==> src/rtl/seq_divider.sv <==
// Sequential radix-2 restoring divider, signed or unsigned, fixed N+1 edge latency.
// The partial remainder trial is N+1 bits wide so its borrow bit is exact for all magnitudes.
module seq_divider #(
    parameter int N = 32
) (
    input  logic         clk,
    input  logic         rst_n,
    input  logic         start,
    input  logic         signedFlag,
    input  logic [N-1:0] dividend,
    input  logic [N-1:0] divisor,
    output logic         busy,
    output logic         done,
    output logic [N-1:0] quotient,
    output logic [N-1:0] remainder,
    output logic         divByZero
);

    localparam int CW = $clog2(N);

    typedef enum logic [1:0] {IDLE, DIVIDE, FIXUP, DONE} state_t;

    state_t         state_q, state_d;
    logic [CW-1:0]  cnt_q, cnt_d;
    logic [N-1:0]   rem_q, rem_d;
    logic [N-1:0]   quo_q, quo_d;
    logic [N-1:0]   dsr_q, dsr_d;
    logic [N-1:0]   dvd_q, dvd_d;
    logic           qneg_q, qneg_d;
    logic           rneg_q, rneg_d;
    logic           dz_q, dz_d;
    logic           busy_q, busy_d;
    logic [N-1:0]   quot_q, quot_d;
    logic [N-1:0]   rmdr_q, rmdr_d;
    logic           divz_q, divz_d;

    logic           load;
    logic           a_neg, b_neg;
    logic [N-1:0]   a_mag, b_mag;
    logic [N:0]     r_shift, diff;
    logic           ge;

    // An N-bit unsigned magnitude already holds 2^(N-1), the most-negative case.
    always_comb begin
        a_neg = signedFlag & dividend[N-1];
        b_neg = signedFlag & divisor[N-1];
        a_mag = a_neg ? -dividend : dividend;
        b_mag = b_neg ? -divisor : divisor;
        load  = start && (state_q == IDLE || state_q == DONE);
    end

    always_comb begin
        r_shift = {rem_q, quo_q[N-1]};
        diff    = r_shift - {1'b0, dsr_q};
        ge      = ~diff[N];
    end

    always_comb begin
        state_d = state_q;
        cnt_d   = cnt_q;
        rem_d   = rem_q;
        quo_d   = quo_q;
        dsr_d   = dsr_q;
        dvd_d   = dvd_q;
        qneg_d  = qneg_q;
        rneg_d  = rneg_q;
        dz_d    = dz_q;
        quot_d  = quot_q;
        rmdr_d  = rmdr_q;
        divz_d  = divz_q;
        busy_d  = (state_q == DIVIDE) || (state_q == FIXUP);

        case (state_q)
            DIVIDE: begin
                rem_d = ge ? diff[N-1:0] : r_shift[N-1:0];
                quo_d = {quo_q[N-2:0], ge};
                cnt_d = cnt_q + CW'(1);
                if (cnt_q == CW'(N - 1)) begin
                    state_d = FIXUP;
                end
            end
            FIXUP: begin
                quot_d  = dz_q ? '1 : (qneg_q ? -quo_q : quo_q);
                rmdr_d  = dz_q ? dvd_q : (rneg_q ? -rem_q : rem_q);
                divz_d  = dz_q;
                state_d = DONE;
            end
            DONE: begin
                state_d = IDLE;
            end
            default: begin
                state_d = IDLE;
            end
        endcase

        if (load) begin
            state_d = DIVIDE;
            cnt_d   = '0;
            rem_d   = '0;
            quo_d   = a_mag;
            dsr_d   = b_mag;
            dvd_d   = dividend;
            qneg_d  = a_neg ^ b_neg;
            rneg_d  = a_neg;
            dz_d    = (divisor == '0);
        end
    end

    always_ff @(posedge clk) begin
        if (!rst_n) begin
            state_q <= IDLE;
            cnt_q   <= '0;
            rem_q   <= '0;
            quo_q   <= '0;
            dsr_q   <= '0;
            dvd_q   <= '0;
            qneg_q  <= 1'b0;
            rneg_q  <= 1'b0;
            dz_q    <= 1'b0;
            busy_q  <= 1'b0;
            quot_q  <= '0;
            rmdr_q  <= '0;
            divz_q  <= 1'b0;
        end else begin
            state_q <= state_d;
            cnt_q   <= cnt_d;
            rem_q   <= rem_d;
            quo_q   <= quo_d;
            dsr_q   <= dsr_d;
            dvd_q   <= dvd_d;
            qneg_q  <= qneg_d;
            rneg_q  <= rneg_d;
            dz_q    <= dz_d;
            busy_q  <= busy_d;
            quot_q  <= quot_d;
            rmdr_q  <= rmdr_d;
            divz_q  <= divz_d;
        end
    end

    assign busy      = busy_q;
    assign done      = (state_q == DONE);
    assign quotient  = quot_q;
    assign remainder = rmdr_q;
    assign divByZero = divz_q;

endmodule

==> config.mk <==
export PLATFORM = ihp-sg13g2
export DESIGN_NAME = seq_divider
export DESIGN_NICKNAME = d
export VERILOG_FILES = /design/src/rtl/seq_divider.sv
export SDC_FILE = /design/constraint.sdc
export NUM_CORES = 1
export LEC_CHECK = 0
export BUFFER_PORTS_ARGS = -buffer_cell sg13g2_buf_4
export CAP_MARGIN = 30
export CORE_MARGIN = 17
export CORE_UTILIZATION = 40
export DETAILED_ROUTE_END_ITERATION = 16
export GPL_ROUTABILITY_DRIVEN = 1
export SLEW_MARGIN = 20
export SYNTH_ARGS = -nofsm -noshare
export SYNTH_HDL_FRONTEND = slang
export SYNTH_SLANG_ARGS = --single-unit
==> constraint.sdc <==
create_clock -name clk -period 3.3 [get_ports clk]
set_clock_uncertainty 0.2 [all_clocks]
set_input_delay 0.165 -clock clk [delete_from_list [all_inputs] [get_ports clk]]
set_output_delay 0.165 -clock clk [all_outputs]
set_load 0.03 [all_outputs]
# [Word level (Yosys, flattened, before mapping)]
# Index checks and enable logic that the tools add are counted.
[totals] register_bits=204 input_bits=68 out_inout_bits=67 elab_cells=50
[op_classes] add_sub_neg=6 eq_ne=6 n_mux=12 bitwise_logic=5 n_reduce_logical=7
[ops] cell="$mux W32" count=9
[ops] cell="$neg A32 Y32" count=4
[ops] cell="$sub A33 B32 Y33" count=1
[ops] cell="$logic_not A32 Y1" count=1
[ops] cell="$add A5 B1 Y5 const B" count=1
[ops] cell="$eq A5 B5 Y1 const B" count=1
[ops] cell="$eq A2 B2 Y1 const B" count=2
[ops] cell="$pmux W2 S2" count=1
[ops] cell="$ne A3 B2 Y1 const B" count=1
[ops] cell="$and A1 B1 Y1" count=2
[ops] cell="$eq A2 B1 Y1 const B" count=1
[ops] cell="$logic_not A2 Y1" count=1
[ops] cell="$logic_or A1 B1 Y1" count=2
[ops] cell="$mux W2" count=1
[ops] cell="$ne A2 B1 Y1 const B" count=1
[ops] cell="$not A1 Y1" count=2
[ops] cell="$reduce_bool A2 Y1" count=1
[ops] cell="$reduce_or A2 Y1" count=1
[ops] cell="$logic_and A1 B1 Y1" count=1
[ops] cell="$mux W1" count=1
[ops] cell="$xor A1 B1 Y1" count=1

# [Depth between registers and ports, before layout]
# Gate-level depths: netlist of the first run.
[depth] ltp_word=4 mapped_depth=17 ltp_nobuf=12

# [Worst setup path before layout of the first run]
# Ideal clock, no wire load.
[synth_path] kind="flip-flop to flip-flop" start="register rem_q[1]" end="register rmdr_q[31], in the netlist remainder[31]" setup_ns=0.126 t_arrival_ns=2.071 required_ns=2.974 slack_ns=0.903 path_stages_with_launch=18 n_path_buf=5 synth_period_minus_slack_ns=2.397 path_cell_list="dfrbpq_1 > buf_2 > or4_1 > buf_2 > nor4_2 > nand4_1 > nand3b_1 > buf_1 > or4_1 > buf_1 > or3_1 > buf_1 > nor3_1 > a21oi_1 > xnor2_1 > o21ai_1 > nand2_1 > a21oi_1"
[synth_via] elab_chain_cells=3
[synth_rtl] item="start: declaration" line_no="25" text="logic [N-1:0] rem_q, rem_d;"
[synth_rtl] item="start signal: assignment" line_no="127" text="rem_q <= rem_d;"
[synth_rtl] item="$neg A32 Y32" line_no="84" text="rmdr_d = dz_q ? dvd_q : (rneg_q ? -rem_q : rem_q);"
[synth_rtl] item="$mux W32 (2 in series)" line_no="84"
[synth_rtl] item="end signal: assignment" line_no="136" text="rmdr_q <= rmdr_d;"
[synth_rtl] item="end: declaration" line_no="34" text="logic [N-1:0] rmdr_q, rmdr_d;"
# Every way passes these cells.
# A chain may end at the register's enable or synchronous reset.

# [Final worst setup path of the first run]
[layout_path] start="input port divisor[0]" end="register dz_q"
[layout_via] elab_chain_cells=1
[layout_rtl] item="start: declaration" line_no="11" text="input logic [N-1:0] divisor,"
[layout_rtl] item="$logic_not A32 Y1" line_no="105" text="dz_d = (divisor == '0);"
[layout_rtl] item="end signal: assignment" line_no="133" text="dz_q <= dz_d;"
[layout_rtl] item="end: declaration" line_no="31" text="logic dz_q, dz_d;"
# Every way passes these cells.

==> flow_summary.yaml, run 1 <==
run_status:
  status: "finished clean"
floorplanning:
  die_area_um2: 81500
  ios: 135
  die_w_um: 286
  nWellTaps: 0
  start_util_pct: 40.4
  rows: 66
  die_y_um: 286
  core-area_um2: 62600
route:
  drt-initial-drc-count: 765
  drcViolationCount: 0
  routed_via_density: 6.01
  wl_metal3_um: 26800
  wl_metal2_um: 30300
  post_drt_wl_per_cell_um: 27.1
  firstDrtPassIters: 5
  antenna_left: 0
  metal4_length_um: 2230
  wl_um: 59300
  num_vias: 13200
clocking:
  cts_max_level: 2
  numCtsBuffers: 31
  cts_sinks: 204
  clock_path_buffers: 3
  cts_resized: 0
  cts-root-buf: "buf_8"
  postCtsSetupBuffers: 0
  postCtsHoldBufs: 65
  cts_tree: "built"
  clkLatencyLatePin_ns: 0.31
  clk_pin_slew_ns: 0.03
global_routing:
  grt_pass1_wl_um: 91500
  grt_pass1_vias: 13400
  grt.total_usage_pct: 9.45
  antenna_found_initial: 0
  overflow: 0
  grt_max_degree: 9
critical_path:
  cp_max_fo: 5
  reg2reg_depth: 14
  crit_slowest_cell: "dlygate4sd3_1"
  worst_r2r_endpoint: "rem_q[19]"
  critical-path-max-stage-delay_ns: 0.39
  crit_type: "in2reg"
  r2r_start: "quo_q[31]"
  cp.required_ns: 3.28
  critical_path.cell_chain: "dlygate4sd3_1 -> buf_4 -> or4_1 -> or4_1 -> nor4_2 -> nand4_1 -> nor4_2 -> nand4_1 -> nor4_1 -> nand2b_1 -> or3_1 -> o21ai_1 -> dlygate4sd3_1"
  endpoint_kind: "flop"
  start_kind: "input port"
  worst-r2r-setup-slack_ns: 0.44
  cp.arrival_ns: 2.97
power:
  power.switching_mw: 1.50
  finalPower_mw: 6.82
  clkPwrFrac_pct: 30.8
  p_leak_nw: 2170
  ir_drop_mv: 7.68
  seq_power_share_pct: 53.6
  p_sw_share_pct: 22.0
  comb_power_share_pct: 15.6
  p_per_area_nw_per_um2: 225
  p_int_mw: 5.31
placed_design:
  portBuffers: 134
  dp_hpwl_um: 47700
  globalplace.congestion: 0.513
synth:
  ys_seq_area_share_pct: 39.5
  ys_ff_latch: 204
  yosysWarnings: 1
  syn_inst: 1837
  synth_cell_types: 34
  synth_area_per_cell_um2: 13.8
  syn-cell-area_um2: 25300
  synthFlopType: "dfrbpq_1"
cells_and_area:
  fillers: 3763
  drive_gt1_share_pct: 8.58
  nNetsFinal: 2258
  area_delta_synth_final_pct: 19.7
  final_common_cell: "nand2_1"
  regArea_um2: 9990
  diodes: 0
  multi_input_area_um2: 12900
  final_cell_mix: "nand2_1, dfrbpq_1, tiehi, a21oi_1, o21ai_1"
sta:
  max_freq_ghz: 0.335
  whs_ns: 0.0108
  rsz0062_at_grt: "false"
  fanout_violations: 0
  finalHoldViolCount: 0
  max_slew.worst_pin.slew_ns: 0.502
  timing.final.crit_period_ns: 2.98
  slew_viol_final: 0
  setup_viol: 0
  finalSetupTns_ns: 0
  fin_crit_sh_pct: 90.4
  relSlewSlack_pct: 80.0
min_path:
  hold_class: "in2reg"
  holdCritStartpoint: "divisor[8]"
  hold_end: "dsr_q[8]"
  hold_depth: 5
flow_run:
  cap_violations: 0
-- worst max path at each step --
stage	endpoint	startpoint	cells after the start
6_report	dz_q	divisor[0]	13
5_1_grt	dz_q	divisor[0]	13
4_1_cts	dz_q	divisor[0]	13
3_5_place_dp	rem_q[19]	quo_q[31]	14
3_3_place_gp	rem_q[6]	quo_q[31]	14
2_1_floorplan	remainder[31]	rem_q[1]	17
-- power by group through the flow --
stage / combinational (mW) / sequential (mW) / clock (mW)
4_1_cts: 1.05 / 3.66 / 2.12
5_1_grt: 1.17 / 3.67 / 2.21
2_1_floorplan: 0.773 / 3.64 / 0
6_report: 1.06 / 3.66 / 2.10
3_3_place_gp: 0.976 / 3.68 / 0
3_5_place_dp: 0.991 / 3.68 / 0
-- layout make-up --
type	instances	area share (%)
multi-input combinational	1325	42.6
timing repair buffer	346	13.5
sequential	204	33.0
clock inverter	1	0.0360
inverter	78	1.40
tie	204	4.89
clock buffer	33	4.58
-- worst max-delay path, delay by kind of cell --
family / cells / cell delay (ns)
buffers and inverters: 3 / 0.85
AOI/OAI and AO/OA: 1 / 0.09
and+or+nand+nor: 9 / 1.85
-- per-layer routing --
| metal | vias up | track usage, % | share of wire [%] |
|---|---|---|---|
| Metal5 | - | 0 | 0.0051 |
| Metal4 | 2 | 0.374 | 3.8 |
| Metal3 | 326 | 15.4 | 45 |
| Metal2 | 6063 | 22.8 | 51 |
| Metal1 | 6776 | - | - |
-- registers in the layout, indices dropped and copies added (netlist names) --
| name | flops |
|---|---|
| rneg_q | 1 |
| cnt_q | 5 |
| quo_q | 32 |
| dz_q | 1 |
| quotient | 32 |
| qneg_q | 1 |
| divByZero | 1 |
| rem_q | 32 |
| dsr_q | 32 |
| remainder | 32 |
| dvd_q | 32 |
| busy | 1 |
| state_q | 2 |
-- logic make-up after synthesis --
group / after synthesis / synth area share, %
XOR/XNOR: 159 / 9.12
buffers and inverters: 307 / 9.50
AND/OR/NAND/NOR: 752 / 25.9
flip-flops: 204 / 39.5
multiplexers: 3 / 0.215
other: 1 / 0.0287
AO/OA/AOI/OAI: 411 / 15.8
-- per-stage QoR --
step / instance area [um^2] / utilization (%) / setup WS, ns / std cells
6_report: 30300 / 48.3 / 0.318 / 2191
5_1_grt: 30300 / 48.3 / 0.0796 / 2191
4_1_cts: 30300 / 48.3 / 0.414 / 2191
3_5_place_dp: 27800 / 44.4 / 0.456 / 2092
3_3_place_gp: 27800 / 44.4 / 0.513 / 2092
2_1_floorplan: 26800 / - / 0.903 / 2040
-- cells in the mapped netlist, types with 11 or more instances --
| library cell | n | area [um^2] |
|---|---|---|
| dfrbpq_1 | 204 | 9990 |
| a22oi_1 | 18 | 195 |
| inv_1 | 78 | 425 |
| a221oi_1 | 32 | 464 |
| nand4_1 | 28 | 305 |
| or4_1 | 29 | 421 |
| nor2_1 | 148 | 1070 |
| xnor2_1 | 111 | 1610 |
| nor4_1 | 19 | 207 |
| or2_1 | 13 | 118 |
| nor2b_1 | 34 | 308 |
| nor3_1 | 51 | 463 |
| nand3_1 | 59 | 535 |
| nand2b_1 | 37 | 336 |
| nand2_1 | 270 | 1960 |
| and2_1 | 24 | 218 |
| buf_2 | 27 | 245 |
| a21oi_1 | 178 | 1610 |
| nand3b_1 | 11 | 140 |
| o21ai_1 | 169 | 1530 |
| buf_1 | 180 | 1310 |
| a21o_1 | 13 | 165 |
| xor2_1 | 48 | 697 |
| buf_8 | 12 | 283 |
No activity file was read; power rests on OpenSTA's default activity.
==> run 2: changes to the inputs <==
PLACE_DENSITY_LB_ADDON = 0.12   (was unset)
==> run 2 against run 1 <==
Compared with the run above: via count shrank 1.4%; combinational power barely moved; non-clock buffer count up 5; sequential power barely moved; sequential share of layout area is 0.10 points lower; wire length rose by 2.5%; flip-flop and latch count stayed put; maximum frequency shrank 3.5%; final cell count is 0.23% higher; clock power about the same; hold slack improved by 0.024 ns; worst setup slack worse by 0.11 ns; critical endpoint is now dsr_q[28]; largest cell class unchanged; largest power group unchanged; highest routed layer unchanged.
==> flow_summary.yaml, run 2 (same netlist as run 1, synthesis figures left out) <==
critical_path:
  r2r_start: "rem_q[0]"
  crit_slowest_cell: "dlygate4sd3_1"
  critical_path.cell_chain: "dlygate4sd3_1 -> buf_4 -> or4_1 -> or4_1 -> nor4_2 -> nand4_1 -> nor4_2 -> nand4_1 -> or2_1 -> nor4_1 -> a21oi_1 -> xnor2_1 -> dlygate4sd3_1 -> o21ai_1"
  path_delay_family: "simple AND/OR/NAND/NOR gates"
  cp_max_fo: 4
  reg2reg_depth: 15
  endpoint_kind: "flop"
  cp.required_ns: 3.27
  crit_type: "in2reg"
  crit_start: "divisor[1]"
  cp_num_cells: 14
  cp.arrival_ns: 3.07
  worst-r2r-setup-slack_ns: 0.33
  critical-path-max-stage-delay_ns: 0.39
  start_kind: "input port"
  path_buf_inv: 3
floorplanning:
  start_util_pct: 40.4
  die_area_um2: 81500
  rows: 66
  die_w_um: 286
  ios: 135
  die_y_um: 286
  core-area_um2: 62600
  nWellTaps: 0
power:
  finalPower_mw: 6.84
  p_per_area_nw_per_um2: 225
  p_leak_nw: 2170
  ir_drop_mv: 29.3
clocking:
  cts_max_level: 2
  clk_pin_slew_ns: 0.03
  cts-root-buf: "buf_8"
  clkLatencyLatePin_ns: 0.32
  numCtsBuffers: 31
  cts_sinks: 204
  clock_path_buffers: 3
  cts_tree: "built"
route:
  post_drt_wl_per_cell_um: 27.7
  drcViolationCount: 0
  num_vias: 13000
  antenna_left: 0
  firstDrtPassIters: 4
  drt-initial-drc-count: 697
  wl_um: 60800
  routed_via_density: 5.91
global_routing:
  grt_use_metal2_pct: 22.6
  antenna_found_initial: 0
  grt.total_usage_pct: 9.73
  grt_pass1_vias: 13400
  grtUsagemetal3_pct: 16.8
  grt_max_degree: 9
  overflow: 0
  grt_pass1_wl_um: 92300
  grt_util_metal4_pct: 0.0842
  top_usage_layer: "Metal2"
flow_run:
  cap_violations: 0
cells_and_area:
  drive_gt1_share_pct: 8.47
  diodes: 0
  area_delta_synth_final_pct: 20.0
  final_cell_mix: "nand2_1, dfrbpq_1, tiehi, a21oi_1, o21ai_1"
  final_util_pct: 48.5
  postLayoutCellArea_um2: 30400
  final_common_cell: "nand2_1"
  nNetsFinal: 2263
sta:
  worst_slack_ns: 0.208
  finalSetupTns_ns: 0
  timing.final.crit_period_ns: 3.09
  relSlewSlack_pct: 79.0
  rsz0062_at_grt: "false"
  finalHoldViolCount: 0
  fin_crit_sh_pct: 93.7
  max_freq_ghz: 0.323
  max_slew.worst_pin.slew_ns: 0.525
  setup_viol: 0
  slew_viol_final: 0
  fanout_violations: 0
placed_design:
  globalplace.congestion: 0.515
  dp_slack_ns: 0.353
  dp_hpwl_um: 49200
  portBuffers: 134
  placed_area_um2: 27800
min_path:
  holdCritStartpoint: "divisor[16]"
  hold_depth: 5
  hold_class: "in2reg"
run_status:
  status: "finished clean"
[run 2: final timing paths]
check              endpoint
setup / recovery  dsr_q[28]
hold / removal    dsr_q[16]
setup reg to reg   rem_q[1]
hold reg to reg    dvd_q[6]
[run 2: per-layer routing]
| layer | vias up | wire (um) |
|---|---|---|
| Metal5 | - | 6 |
| Metal4 | 3 | 1720 |
| Metal3 | 265 | 29000 |
| Metal2 | 5921 | 30100 |
| Metal1 | 6789 | - |
[run 2: layout make-up]
cell class                      instances  area [um^2]
Clock buffer                           33         1390
Tie cell                              204         1480
Timing Repair Buffer                  351         4180
Fill cell                            3764        32300
Inverter                               78          425
Multi-Input combinational cell       1325        12900
Sequential cell                       204         9990
Clock inverter                          1         10.9
[run 2: repair_timing]
item	CTS	global route
resized for setup	0	0
hold buffers	72	0
hold endpoints to repair	102	0
setup buffers	0	0
[run 2: per-stage QoR]
step	hold WS, ns	cells
3_3_place_gp	0.0891	2090
3_5_place_dp	0.0930	2090
4_1_cts	0.0122	2196
2_1_floorplan	0.0708	2040
5_1_grt	0.0313	2196
6_report	0.0349	2196
[run 2: worst reg2reg max path, delay by kind of cell (launching register included)]
| kind | cells | stage delay [ns] |
|---|---|---|
| buffers and inverters | 3 | 0.50 |
| DFF | 1 | 0.21 |
| AOI/OAI and AO/OA | 4 | 0.62 |
| and+or+nand+nor | 8 | 1.32 |
[run 2: power by group]
| group | switching (mW) | internal (mW) | total (mW) |
|---|---|---|---|
| Clock | 0.771 | 1.34 | 2.11 |
| Combinational | 0.644 | 0.430 | 1.07 |
| Sequential | 0.111 | 3.55 | 3.66 |
